--- src/rtl/pipeline_sequencer_if.sv ---
// Handshake bundle between the stage sequencer and its stage chain / controller.
//   enable          run request (level)
//   mode_continuous 1 = restart next frame automatically, 0 = single-shot
//   skip_mask       bit i = 1 bypasses stage i
//   timeout_cycles  per-stage watchdog limit, 0 disables it
//   stage_done      per-stage completion
//   stage_enable    one-hot (or zero) enable to the active stage
//   busy            frame in progress
//   frame_done      one-cycle pulse per completed frame
//   error           sticky watchdog flag
//   error_stage     index of the stage that timed out
//   frame_count     completed frames, wraps
// slave = sequencer side, master = controller / stage side.
interface pipeline_sequencer_if #(
  parameter int unsigned NUM_STAGES = 6,
  parameter int unsigned TIMEOUT_W  = 16,
  parameter int unsigned IDX_W      = $clog2(NUM_STAGES)
) ();

  logic                  enable;
  logic                  mode_continuous;
  logic [NUM_STAGES-1:0] skip_mask;
  logic [TIMEOUT_W-1:0]  timeout_cycles;
  logic [NUM_STAGES-1:0] stage_done;
  logic [NUM_STAGES-1:0] stage_enable;
  logic                  busy;
  logic                  frame_done;
  logic                  error;
  logic [IDX_W-1:0]      error_stage;
  logic [15:0]           frame_count;

  modport slave (
    input  enable, mode_continuous, skip_mask, timeout_cycles, stage_done,
    output stage_enable, busy, frame_done, error, error_stage, frame_count
  );

  modport master (
    output enable, mode_continuous, skip_mask, timeout_cycles, stage_done,
    input  stage_enable, busy, frame_done, error, error_stage, frame_count
  );

endinterface

--- src/rtl/pipeline_sequencer.sv ---
// Stage sequencer for the edge-detection pipeline. Steps NUM_STAGES stages through an
// enable/done handshake with a per-stage skip mask, single-shot or continuous frames,
// a per-stage timeout watchdog with sticky error capture and a frame counter.
// Ports:
//   clk    system clock, rising edge
//   reset  synchronous active-high reset
//   bus    pipeline_sequencer_if.slave (see interface for signal list)
// All outputs are registered.
module pipeline_sequencer #(
  parameter int unsigned NUM_STAGES = 6,
  parameter int unsigned TIMEOUT_W  = 16,
  parameter int unsigned IDX_W      = $clog2(NUM_STAGES)
) (
  input  logic                clk,
  input  logic                reset,
  pipeline_sequencer_if.slave bus
);

  typedef enum logic [2:0] {StIdle, StRun, StDone, StHold, StError} state_e;

  localparam logic [NUM_STAGES-1:0] StageOne = NUM_STAGES'(1);

  state_e                state_q;
  logic [IDX_W-1:0]      cur_q;
  logic [NUM_STAGES-1:0] skip_q;
  logic [TIMEOUT_W-1:0]  timeout_q;
  logic                  cont_q;
  logic [TIMEOUT_W-1:0]  wdog_q;

  logic [NUM_STAGES-1:0] stage_enable_q;
  logic                  busy_q;
  logic                  frame_done_q;
  logic                  error_q;
  logic [IDX_W-1:0]      error_stage_q;
  logic [15:0]           frame_count_q;

  // First unskipped stage of the live mask (used only when a frame starts).
  logic             start_found;
  logic [IDX_W-1:0] start_idx;
  // Next unskipped stage above cur under the latched mask.
  logic             next_found;
  logic [IDX_W-1:0] next_idx;

  always_comb begin
    start_found = 1'b0;
    start_idx   = '0;
    next_found  = 1'b0;
    next_idx    = '0;
    // Scan downward so the lowest qualifying index is the last one written.
    for (int i = NUM_STAGES - 1; i >= 0; i--) begin
      if (!bus.skip_mask[i]) begin
        start_found = 1'b1;
        start_idx   = IDX_W'(i);
      end
      if (!skip_q[i] && (IDX_W'(i) > cur_q)) begin
        next_found = 1'b1;
        next_idx   = IDX_W'(i);
      end
    end
  end

  logic cur_done;
  assign cur_done = bus.stage_done[cur_q];

  always_ff @(posedge clk) begin
    if (reset) begin
      state_q        <= StIdle;
      cur_q          <= '0;
      skip_q         <= '0;
      timeout_q      <= '0;
      cont_q         <= 1'b0;
      wdog_q         <= '0;
      stage_enable_q <= '0;
      busy_q         <= 1'b0;
      frame_done_q   <= 1'b0;
      error_q        <= 1'b0;
      error_stage_q  <= '0;
      frame_count_q  <= '0;
    end else begin
      frame_done_q <= 1'b0;
      unique case (state_q)
        StIdle: begin
          if (bus.enable) begin
            skip_q    <= bus.skip_mask;
            timeout_q <= bus.timeout_cycles;
            cont_q    <= bus.mode_continuous;
            if (start_found) begin
              state_q        <= StRun;
              cur_q          <= start_idx;
              stage_enable_q <= StageOne << start_idx;
              busy_q         <= 1'b1;
              wdog_q         <= '0;
            end else begin
              // Everything skipped: the frame completes immediately.
              state_q       <= StDone;
              frame_done_q  <= 1'b1;
              frame_count_q <= frame_count_q + 16'd1;
            end
          end
        end

        StRun: begin
          if (!bus.enable) begin
            state_q        <= StIdle;
            stage_enable_q <= '0;
            busy_q         <= 1'b0;
          end else if (cur_done) begin
            // Done takes priority over a coincident watchdog expiry.
            if (next_found) begin
              cur_q          <= next_idx;
              stage_enable_q <= StageOne << next_idx;
              wdog_q         <= '0;
            end else begin
              state_q        <= StDone;
              stage_enable_q <= '0;
              busy_q         <= 1'b0;
              frame_done_q   <= 1'b1;
              frame_count_q  <= frame_count_q + 16'd1;
            end
          end else if ((timeout_q != '0) && (wdog_q == timeout_q - TIMEOUT_W'(1))) begin
            // This is the T-th enabled cycle without done.
            state_q        <= StError;
            stage_enable_q <= '0;
            busy_q         <= 1'b0;
            error_q        <= 1'b1;
            error_stage_q  <= cur_q;
          end else begin
            wdog_q <= wdog_q + TIMEOUT_W'(1);
          end
        end

        StDone: begin
          if (bus.enable && cont_q) begin
            skip_q    <= bus.skip_mask;
            timeout_q <= bus.timeout_cycles;
            cont_q    <= bus.mode_continuous;
            if (start_found) begin
              state_q        <= StRun;
              cur_q          <= start_idx;
              stage_enable_q <= StageOne << start_idx;
              busy_q         <= 1'b1;
              wdog_q         <= '0;
            end else begin
              frame_done_q  <= 1'b1;
              frame_count_q <= frame_count_q + 16'd1;
            end
          end else if (bus.enable) begin
            state_q <= StHold;
          end else begin
            state_q <= StIdle;
          end
        end

        StHold: begin
          if (!bus.enable) state_q <= StIdle;
        end

        StError: begin
          if (!bus.enable) state_q <= StIdle;
        end

        default: state_q <= StIdle;
      endcase
    end
  end

  assign bus.stage_enable = stage_enable_q;
  assign bus.busy         = busy_q;
  assign bus.frame_done   = frame_done_q;
  assign bus.error        = error_q;
  assign bus.error_stage  = error_stage_q;
  assign bus.frame_count  = frame_count_q;

endmodule

--- src/flat_wrapper.sv ---
// flat-port wrapper written by rule: the top's interface ports become plain ports
module pipeline_sequencer_flat 
#(
  parameter int unsigned NUM_STAGES = 6,
  parameter int unsigned TIMEOUT_W  = 16,
  parameter int unsigned IDX_W      = $clog2(NUM_STAGES)
)
  (clk, reset, bus_enable, bus_mode_continuous, bus_skip_mask, bus_timeout_cycles, bus_stage_done, bus_stage_enable, bus_busy, bus_frame_done, bus_error, bus_error_stage, bus_frame_count);
  pipeline_sequencer_if #(.NUM_STAGES(NUM_STAGES), .TIMEOUT_W(TIMEOUT_W), .IDX_W(IDX_W)) bus_i ();
  input  logic clk;
  input  logic reset;
  input wire logic [$bits(bus_i.enable)-1:0] bus_enable;
  input wire logic [$bits(bus_i.mode_continuous)-1:0] bus_mode_continuous;
  input wire logic [$bits(bus_i.skip_mask)-1:0] bus_skip_mask;
  input wire logic [$bits(bus_i.timeout_cycles)-1:0] bus_timeout_cycles;
  input wire logic [$bits(bus_i.stage_done)-1:0] bus_stage_done;
  output wire logic [$bits(bus_i.stage_enable)-1:0] bus_stage_enable;
  output wire logic [$bits(bus_i.busy)-1:0] bus_busy;
  output wire logic [$bits(bus_i.frame_done)-1:0] bus_frame_done;
  output wire logic [$bits(bus_i.error)-1:0] bus_error;
  output wire logic [$bits(bus_i.error_stage)-1:0] bus_error_stage;
  output wire logic [$bits(bus_i.frame_count)-1:0] bus_frame_count;
  assign bus_i.enable = bus_enable;
  assign bus_i.mode_continuous = bus_mode_continuous;
  assign bus_i.skip_mask = bus_skip_mask;
  assign bus_i.timeout_cycles = bus_timeout_cycles;
  assign bus_i.stage_done = bus_stage_done;
  assign bus_stage_enable = bus_i.stage_enable;
  assign bus_busy = bus_i.busy;
  assign bus_frame_done = bus_i.frame_done;
  assign bus_error = bus_i.error;
  assign bus_error_stage = bus_i.error_stage;
  assign bus_frame_count = bus_i.frame_count;
  pipeline_sequencer #(.NUM_STAGES(NUM_STAGES), .TIMEOUT_W(TIMEOUT_W), .IDX_W(IDX_W)) u_core (.clk(clk), .reset(reset), .bus(bus_i));
endmodule
--- config.mk ---
export PLATFORM = asap7
export DESIGN_NAME = pipeline_sequencer_flat
export DESIGN_NICKNAME = d
export VERILOG_FILES = /design/src/rtl/pipeline_sequencer_if.sv /design/src/rtl/pipeline_sequencer.sv /design/src/flat_wrapper.sv
export SDC_FILE = /design/constraint.sdc
export NUM_CORES = 1
export LEC_CHECK = 0
export BUFFER_PORTS_ARGS = -buffer_cell BUFx2_ASAP7_75t_R
export CORE_MARGIN = 1.5
export CORE_UTILIZATION = 55
export CORNER = BC
export CTS_CLUSTER_SIZE = 8
export DETAILED_ROUTE_END_ITERATION = 10
export PLACE_DENSITY_LB_ADDON = 0.05
export SYNTH_ARGS = -nofsm -noshare
export SYNTH_HDL_FRONTEND = slang
export SYNTH_SLANG_ARGS = --single-unit
--- constraint.sdc ---
# times in ps, capacitances in fF
create_clock -name clk -period 380 [get_ports clk]
set_input_delay 38 -clock clk [delete_from_list [all_inputs] [get_ports clk]]
set_output_delay 38 -clock clk [all_outputs]
set_load 0.5 [all_outputs]
==> results by group, run 1 <==
Status
  – Status: completed

Timing
  – Setup TNS: 0 ps
  – Clk_skew: 3.49 ps
  – RSZ-0062 raised after global routing: no
  – Fmax: 2970 MHz
  – Final Worst Setup Slack: 43.3 ps
  – Period utilization: 0.886
  – Post-layout min period: 337 ps
  – Measured slew at the worst slew-check pin: 102 ps
  – Slew Viols, Final: 0
  – Final setup viols: 0
  – Rel. slew slack: 0.682
  – Final Hold Viols: 0

CTS
  – Clock transition at path regs: 20 ps
  – H-Tree Depth: 3
  – CTS root buf: BUFx4
  – Longest Clk Path Bufs: 2
  – Worst skew pair latency: about 49 ps
  – Setup Fix Bufs, Post-CTS: 0
  – CTS tree: done
  – CTS resizes: 0
  – CTS hold repair buffers: 0
  – Number of CTS-inserted buffers: 9
  – CTS Sinks: 72

Yosys
  – Mapped Avg Cell Area: ~0.12 µm²
  – Synth async-reset ratio: 0
  – Synth Cell Area: 67.0 µm²
  – Synth top area cells: DFFHQNx1 31%, OA211x2 8.0%, NAND2x1 6.7%
  – Seq cells post-synth: just over 70
  – Yosys top cell area share: 0.313
  – Synth area leader: DFFHQNx1
  – Syn. warnings: 1
  – Synth cell types: 41
  – Synth top cells by count: 72 x DFFHQNx1, 68 x INVx1, 51 x NAND2x1
  – Register area share after synthesis: 0.313
  – Cells after synthesis: 547
  – Most frequent cell after synthesis: DFFHQNx1
  – Synth Flop Type: DFFHQNx1
  – Syn_nets: 579

Power
  – Sw frac: 0.329
  – Net Sw Power: 0.277 mW
  – Max IR drop VDD: 5880 µV
  – Static Leakage: 47.1 nW
  – Flop pwr share: 0.410
  – Internal: 0.564 mW
  – Clk network pwr share: 0.285
  – Combinational share of power: 0.305
  – Pwr Density: between 10,000 and 15,000 nW/µm²

Route
  – DRT Pass-1 Iters: 4
  – DRT antenna net count: 0
  – Via count: 4,911
  – Via density: 7.29
  – Initial DRC Count: 148
  – Drt drc: 0
  – Drt total wl: approximately 1300 µm
  – Wirelength per Cell: roughly 1.9 µm

Place
  – GP Congestion: 0.540
  – Dpl hpwl: around 1000 µm
  – Place WS: between 40 and 50 ps
  – # port buffers: 59

Finish
  – Share of layout cells above drive strength 1: 0.362
  – Synth-to-layout area growth: 9.66%
  – Number of diodes: 0
  – Fin nets: around 620

Global routing
  – Largest net degree at the start of global routing: 34
  – GR Overflow Total: 0
  – First-pass GRT wire length: around 2100 µm
  – Vias in the first global route: 4,611
  – Total GRT Usage: 0.0816

Critical path
  – Crit path max-delay family: simple AND/OR/NAND/NOR gates
  – Slowest cell on the critical path: DFFHQNx1
  – Crit Path Class: reg2reg
  – Worst-case reg-to-reg path depth: 8
  – Worst path arrival time: 378 ps
  – Kind of end point of the critical path: flop
  – Reg2reg setup slack: 43 ps
  – Critical Path RT: around 420 ps
  – Crit path buf inv count: 0
  – Origin of the critical flop-to-flop path: u_core.timeout_q[1]
  – Worst-path cell chain: AND5x2 -> AND5x1 -> OR4x2 -> AND5x2 -> AND4x1 -> AO21x1 -> OA21x2 -> OA21x2
  – CP peak stage delay: 58 ps
  – Critical Path Fanout Max: 14
  – Critical Path Start Type: flop
  – Reg2Reg Capture Point: u_core.wdog_q[13]

Die
  – Die area: around 200 µm²
  – Die Wd: 14.0 µm
  – Die outline height: 14.0 µm
  – Core area: 119 µm²
  – Initial core utilization: 0.563
  – Ports: 60
  – Num rows: 40

Run
  – MaxCap Viol Count: 0

Worst hold path
  – Worst min path class: in2reg
  – Hold path cells: 2
  – Min-Delay Startpoint: bus_timeout_cycles[11]
  – WHS Endpoint: u_core.timeout_q[11]
## layer usage
layer  track usage  part of all wire  wire [µm]  up-vias
M6               0                 0          0        0
M5          0.0211             0.030         39        0
M1               -                 -          -     1992
M3           0.170              0.51        661      205
M4          0.0393             0.071         93       46
M2           0.167              0.39        508     2668
M7               0                 0          0        -
## layout make-up
cell class | instances | area (µm²)
inverters | 68 | 2.97
fillers | 651 | 45.5
multi-input cells | 376 | 40.3
clock inverters | 4 | 0.569
clock buffers | 12 | 1.71
repair buffers | 62 | 4.62
well taps | 80 | 2.33
flip-flops and latches | 72 | 21.0
## layout by cell type, fill, tap and decap left out, types with 3 or more instances in the layout
master	instances
AND2x2	28
AND3x1	36
AND4x1	15
AND5x1	3
AO21x1	26
AO32x1	5
AOI211x1	6
AOI21x1	14
BUFx2	59
BUFx4	9
DFFHQNx1	72
INVx1	68
NAND2x1	51
NOR2x1	11
NOR3x1	4
OA211x2	46
OA21x2	12
OAI21x1	15
OR2x2	18
OR3x1	26
OR4x1	14
OR5x1	4
XNOR2x2	14
XOR2x2	10
## power by group through the flow
stage | clock (mW) | sequential, mW | combinational, mW
after floorplan | 0 | 0.346 | 0.243
after global placement | 0 | 0.355 | 0.253
after detailed placement | 0 | 0.356 | 0.255
after CTS | 0.241 | 0.345 | 0.256
after global routing | 0.250 | 0.347 | 0.267
final | 0.239 | 0.345 | 0.257
## state kept, by name, indices dropped and copies added, names as in the netlist
signal                   count
u_core.bus.frame_count      16
u_core.wdog_q               16
u_core.cont_q                1
u_core.state_q               3
u_core.cur_q                 3
u_core.bus.stage_enable      6
u_core.bus.error_stage       3
u_core.bus.frame_done        1
u_core.bus.busy              1
u_core.bus.error             1
u_core.skip_q                5
u_core.timeout_q            16
## worst max-delay path by stage
stage	startpoint	end	slack (ps)	depth (start not counted)
3_5_place_dp	u_core.timeout_q[1]	u_core.wdog_q[13]	44	8
6_report	u_core.timeout_q[1]	u_core.wdog_q[13]	43	8
3_3_place_gp	u_core.timeout_q[1]	u_core.wdog_q[13]	48	8
2_1_floorplan	u_core.timeout_q[2]	u_core.wdog_q[12]	98	11
5_1_grt	u_core.timeout_q[1]	u_core.wdog_q[13]	39	8
4_1_cts	u_core.timeout_q[1]	u_core.wdog_q[13]	47	8
## per-stage QoR
stage / cell area, µm² / utilization / hold WS, ps / instances / power, mW
floorplan: 67.0 / - / 35.4 / 547 / 0.589
global placement: 71.2 / 0.598 / 36.4 / 658 / 0.608
detailed placement: 71.2 / 0.598 / 36.9 / 658 / 0.611
CTS: 73.5 / 0.617 / 6.60 / 674 / 0.842
global route: 73.5 / 0.617 / 4.21 / 674 / 0.864
finish: 73.5 / 0.617 / 6.93 / 674 / 0.841
## logic make-up after synthesis
group                     count (synthesis)  share of synthesized area
and+or+nand+nor                         217                      0.309
AOI/OAI and AO/OA                       134                      0.232
buffers and inverters                    99                     0.0855
DFF                                      72                      0.313
xor gates and xnor gates                 25                     0.0601
Note: power is estimated with default switching activity, not from simulation.
==> run 2: changes to the inputs <==
==> constraint.sdc (replaced) <==
# times in ps, capacitances in fF
create_clock -name clk -period 371 [get_ports clk]
set_input_delay 37.1 -clock clk [delete_from_list [all_inputs] [get_ports clk]]
set_output_delay 37.1 -clock clk [all_outputs]
set_load 0.5 [all_outputs]
==> run 2 against run 1 <==
  * Non-clock buffer count up 2
  * Largest power group unchanged
  * Largest cell class unchanged
  * Clock-buffer cell count up 2
  * Wire length unchanged
  * Global-route usage down 0.080 points
  * Sequential share of layout area down 0.051 points
  * Power up 4.2%
  * First-iteration DRC count down 11%
  * Clock skew down 0.12 ps
  * Critical path depth unchanged
  * Via count up 1.7%
  * Flip-flop and latch count unchanged
==> results by group, run 2 (synthesized netlist as in run 1, its figures left out) <==
Route
  – DRT Pass-1 Iters: 4 (unchanged)
  – Drt total wl: 1300 µm (unchanged)
  – Drt drc: 0 (unchanged)
  – Initial DRC Count: 131 (-11%)
  – DRT antenna net count: 0 (unchanged)
  – Via density: 7.39 (+1.4%)
  – Uppermost routed layer: M5
  – Wirelength per Cell: 1.93 µm (-0.30%)
  – Detail Route M4 WL: 103 µm (+11%)
  – WL M2: 495 µm (-2.6%)
  – Via count: 4,994 (+1.7%)
  – M3 wire len: 666 µm (+0.76%)

CTS
  – Clock transition at path regs: 18 ps (about the same)
  – CTS Sinks: 72 (unchanged)
  – Longest Clk Path Bufs: 2 (unchanged)
  – CTS tree: done
  – Worst skew pair latency: 49 ps (about the same)
  – H-Tree Depth: 3 (unchanged)
  – Setup Fix Bufs, Post-CTS: 0 (unchanged)
  – CTS root buf: BUFx4
  – CTS resizes: 0 (unchanged)
  – Number of CTS-inserted buffers: 9 (unchanged)
  – CTS hold repair buffers: 0 (unchanged)

Die
  – Num rows: 40 (unchanged)
  – Die outline height: 14.0 µm (unchanged)
  – Die Wd: 14.0 µm (unchanged)
  – Core area: 119 µm² (unchanged)
  – Ports: 60 (unchanged)
  – Die area: 197 µm² (unchanged)
  – Initial core utilization: 0.563 (unchanged)

Timing
  – Final setup viols: 0 (unchanged)
  – Min Hold Slack: 6.89 ps (-0.0365 ps)
  – Setup TNS: 0 ps (unchanged)
  – Measured slew at the worst slew-check pin: 99.3 ps (-2.28 ps)
  – Post-layout min period: 318 ps (-19.0 ps)
  – Rel. slew slack: 0.690 (+0.00711)
  – Slew Viols, Final: 0 (unchanged)
  – Period utilization: 0.856 (-0.0297)
  – RSZ-0062 raised after global routing: no
  – Final Hold Viols: 0 (unchanged)
  – Clk_skew: 3.37 ps (-0.118 ps)
  – Fmax: 3150 MHz (+6.0%)
  – Final Worst Setup Slack: 53.3 ps (+10.0 ps)

Place
  – Post-Place Cells: 660 (+0.30%)
  – GP Congestion: 0.550 (+1.7%)
  – # port buffers: 59 (unchanged)
  – Place WS: 52.6 ps (+8.43 ps)
  – Dpl hpwl: 990 µm (+0.51%)
  – DP Area: 71.4 µm² (+0.25%)

Global routing
  – GR Overflow Total: 0 (unchanged)
  – Largest net degree at the start of global routing: 34 (unchanged)
  – Total GRT Usage: 0.0808 (-0.000796)
  – First-pass GRT wire length: 2100 µm (-0.99%)
  – Vias in the first global route: 4,551 (-1.3%)

Critical path
  – Critical Path Fanout Max: 14 (unchanged)
  – Kind of end point of the critical path: flop
  – Slowest cell on the critical path: DFFHQNx1
  – Worst-case reg-to-reg path depth: 8 (unchanged)
  – Critical Path RT: 412 ps (-9 ps)
  – Critical Path Start Type: flop
  – Worst path arrival time: 358 ps (-19 ps)
  – Crit Path Class: reg2reg
  – Worst-path cell chain: AND5x2 -> AND5x1 -> OR4x2 -> AND5x2 -> AND4x1 -> AO21x1 -> OA21x2 -> OA21x2
  – CP peak stage delay: 58 ps (about the same)

Finish
  – Number of diodes: 0 (unchanged)
  – # fillers: 657 (+0.92%)
  – Register area: 21.0 µm² (unchanged)
  – Fin nets: 623 (+0.32%)
  – Design area: 73.6 µm² (+0.18%)
  – Area of the multi-input gates: 40.3 µm² (unchanged)
  – Final core utilization: 0.619 (+0.00110)
  – Share of layout cells above drive strength 1: 0.364 (+0.00214)
  – Most common cell after layout, fill and taps aside: DFFHQNx1
  – Most frequent cells in the layout: 72 x DFFHQNx1, 68 x INVx1, 61 x BUFx2
  – Synth-to-layout area growth: 9.86%
  – Final cell count without fillers: 676 (+0.30%)

Power
  – Pwr Density: 11,900 nW/µm² (+4.0%)
  – Tot Pwr: 0.876 mW (+4.2%)
  – Static Leakage: 47.5 nW (+0.81%)
  – Max IR drop VDD: 7740 µV (+31%)

Worst hold path
  – Hold path cells: 2 (unchanged)
  – Worst min path class: in2reg

Status
  – Status: completed

Run
  – MaxCap Viol Count: 0 (unchanged)
==> run 2: cell types whose count changed in the layout (fill, tap and decap cells not counted), sizes merged <==
cell | previous run | this run
BUF | 74 | 78
CKINVDC | 1 | 0
INV | 71 | 70
==> run 2: report_power, final <==
part / switching [mW] / internal, mW
Clock: 0.113 / 0.146
Combinational: 0.135 / 0.130
Sequential: 0.0291 / 0.323
==> run 2: path summary, 6_finish.rpt <==
kind	endpoint	startpoint	slack, ps
hold / removal	u_core.timeout_q[0]	bus_timeout_cycles[0]	7
hold reg to reg	u_core.bus.error	u_core.bus.error	38
setup / recovery	u_core.wdog_q[13]	u_core.timeout_q[1]	53
setup reg to reg	u_core.wdog_q[13]	u_core.timeout_q[1]	53
==> run 2: cell type report <==
class	count	share of cell area
clock inverter	2	0.00238
sequential	72	0.285
tap	80	0.0317
timing repair buffer	64	0.0652
clock buffer	14	0.0279
inverter	68	0.0404
multi-input combinational	376	0.547
==> run 2: metal layers <==
layer | global-route usage | up-vias
M7 | 0 | -
M6 | 0 | 0
M5 | 0.0203 | 0
M4 | 0.0377 | 52
M3 | 0.169 | 220
M2 | 0.166 | 2726
M1 | - | 1996
==> run 2: worst max-delay path: cells and delay by family, from the launching register on <==
| kind | cells | cell delay, ps |
|---|---|---|
| AO/OA/AOI/OAI | 3 | 82 |
| AND/OR/NAND/NOR | 5 | 167 |
| flip-flops | 1 | 58 |
==> run 3: changes to the inputs <==
--- a/config.mk
+++ b/config.mk
@@ -7,7 +7,7 @@
 export LEC_CHECK = 0
 export BUFFER_PORTS_ARGS = -buffer_cell BUFx2_ASAP7_75t_R
 export CORE_MARGIN = 1.5
-export CORE_UTILIZATION = 55
+export CORE_UTILIZATION = 57
 export CORNER = BC
 export CTS_CLUSTER_SIZE = 8
 export DETAILED_ROUTE_END_ITERATION = 10
==> run 3 against run 2 <==
  * Fmax is 3.9% lower
  * First-iteration DRC count grew 18%
  * Non-clock buffer count did not move
  * Sequential share of layout area increased by 0.14 points
  * Highest routed layer unchanged
==> results by group, run 3 (synthesized netlist as in run 1, its figures left out) <==
Route
  – DRT Pass-1 Iters: 4 (unchanged)
  – Wirelength per Cell: 1.95 µm (+1.3%)
  – M3 wire len: 666 µm (unchanged)
  – WL M2: 505 µm (+2.0%)
  – Via count: 4,932 (-1.2%)
  – Via density: 7.33 (-0.80%)
  – Drt drc: 0 (unchanged)
  – DRT antenna net count: 0 (unchanged)
  – Drt total wl: 1310 µm (+0.84%)
  – Detail Route M4 WL: 97 µm (-5.8%)
  – Initial DRC Count: 154 (+18%)

Power
  – Internal: 0.578 mW (-3.5%)
  – Sw frac: 0.316 (about the same)
  – Static Leakage: 47.2 nW (-0.58%)
  – Pwr Density: 11,500 nW/µm² (-3.0%)
  – Net Sw Power: 0.267 mW (-3.5%)
  – Max IR drop VDD: 4450 µV (-42%)
  – Flop pwr share: 0.416 (+0.014)
  – Clk network pwr share: 0.268 (-0.028)
  – Combinational share of power: 0.316 (+0.014)

CTS
  – Setup Fix Bufs, Post-CTS: 0 (unchanged)
  – CTS Sinks: 72 (unchanged)
  – Clock transition at path regs: 17 ps (about the same)
  – CTS hold repair buffers: 0 (unchanged)
  – CTS root buf: BUFx4
  – H-Tree Depth: 3 (unchanged)
  – Worst skew pair latency: 47 ps (-2 ps)
  – Longest Clk Path Bufs: 2 (unchanged)
  – Number of CTS-inserted buffers: 9 (unchanged)
  – CTS resizes: 0 (unchanged)
  – CTS tree: done

Global routing
  – First-pass GRT wire length: 2160 µm (+2.7%)
  – Vias in the first global route: 4,583 (+0.70%)
  – GR Overflow Total: 0 (unchanged)
  – Largest net degree at the start of global routing: 30 (-12%)
  – Total GRT Usage: 0.0844 (+0.00354)

Timing
  – RSZ-0062 raised after global routing: no
  – Clk_skew: 2.74 ps (-0.624 ps)
  – Final setup viols: 0 (unchanged)
  – Fmax: 3020 MHz (-3.9%)
  – Slew Viols, Final: 0 (unchanged)
  – Final Worst Setup Slack: 40.3 ps (-13.0 ps)
  – Setup TNS: 0 ps (unchanged)
  – Post-layout min period: 331 ps (+13.0 ps)
  – Period utilization: 0.891 (+0.0350)
  – Measured slew at the worst slew-check pin: 123 ps (+23.6 ps)
  – Rel. slew slack: 0.616 (-0.0738)
  – Final Hold Viols: 0 (unchanged)

Critical path
  – Crit path buf inv count: 0 (unchanged)
  – Critical Path RT: 411 ps (about the same)
  – Worst-path cell chain: AND5x2 -> AND5x1 -> OR4x2 -> AND5x2 -> AND4x1 -> AO21x1 -> OA21x2 -> OA21x2
  – Slowest cell on the critical path: DFFHQNx1
  – Reg2reg setup slack: 40 ps (-13 ps)
  – Crit Path Class: reg2reg
  – CP peak stage delay: 57 ps (about the same)
  – Kind of end point of the critical path: flop
  – Crit path max-delay family: simple AND/OR/NAND/NOR gates
  – Critical Path Fanout Max: 14 (unchanged)
  – Critical Path Start Type: flop
  – Worst path arrival time: 371 ps (+12 ps)

Run
  – MaxCap Viol Count: 0 (unchanged)

Place
  – # port buffers: 59 (unchanged)
  – Dpl hpwl: 997 µm (+0.76%)
  – Post-Place Cells: 658 (-0.30%)
  – Place WS: 39.0 ps (-13.5 ps)
  – GP Congestion: 0.529 (-3.7%)

Die
  – Num rows: 39 (-2.5%)
  – Core area: 114 µm² (-4.4%)
  – Die area: 192 µm² (-2.8%)
  – Initial core utilization: 0.589 (+0.0260)
  – Ports: 60 (unchanged)
  – Die Wd: 13.8 µm (-1.4%)
  – Die outline height: 13.8 µm (-1.4%)

Worst hold path
  – Worst min path class: in2reg

Status
  – Status: completed

Finish
  – Most frequent cells in the layout: 72 x DFFHQNx1, 68 x INVx1, 60 x BUFx2
  – Number of diodes: 0 (unchanged)
  – Fin nets: 623 (unchanged)
  – Synth-to-layout area growth: 9.34%
  – Share of layout cells above drive strength 1: 0.363 (-0.00107)
  – Final cell count without fillers: 673 (-0.44%)
  – # fillers: 648 (-1.4%)
  – Most common cell after layout, fill and taps aside: DFFHQNx1
## run 3: cell count changes in the layout (fill, tap and decap cells not counted), sizes merged
cell	before	now
INV	70	69
## run 3: per-stage QoR
stage          hold slack (ps)   util  instance area (µm²)  total power, mW
2_1_floorplan             35.4      -                 67.0            0.603
3_3_place_gp              36.4  0.627                 71.4            0.625
3_5_place_dp              37.0  0.627                 71.4            0.628
4_1_cts                   7.25  0.644                 73.2            0.848
5_1_grt                   5.62  0.644                 73.2            0.870
6_report                  8.32  0.644                 73.2            0.845
## run 3: worst paths after layout
path,from,end,cells past startpoint
setup / recovery,u_core.timeout_q[0],u_core.wdog_q[13],8
hold / removal,bus_timeout_cycles[1],u_core.timeout_q[1],2
setup reg to reg,u_core.timeout_q[0],u_core.wdog_q[13],8
hold reg to reg,u_core.bus.error,u_core.bus.error,1
## run 3: final cells by class
type	instances	area, µm²	share of cell area
inverter	68	2.97	0.0406
clock inverter	1	0.0729	0.000995
sequential	72	21.0	0.287
timing repair buffer	64	4.86	0.0663
clock buffer	14	1.81	0.0247
multi-input combinational	376	40.3	0.550
tap	78	2.27	0.0311
## run 3: power by group through the flow
stage          combinational (mW)  sequential, mW  clock, mW
6_report                    0.267           0.352      0.227
4_1_cts                     0.267           0.352      0.229
3_3_place_gp                0.263           0.362          0
5_1_grt                     0.279           0.354      0.237
3_5_place_dp                0.266           0.362          0
2_1_floorplan               0.249           0.355          0
## run 3: layer usage
metal	up-vias	GRT usage	part of all wire
M1	1995	-	-
M2	2667	0.183	0.38
M3	214	0.171	0.51
M4	56	0.0284	0.074
M5	0	0.0285	0.034
M6	0	0	0
M7	-	0	0
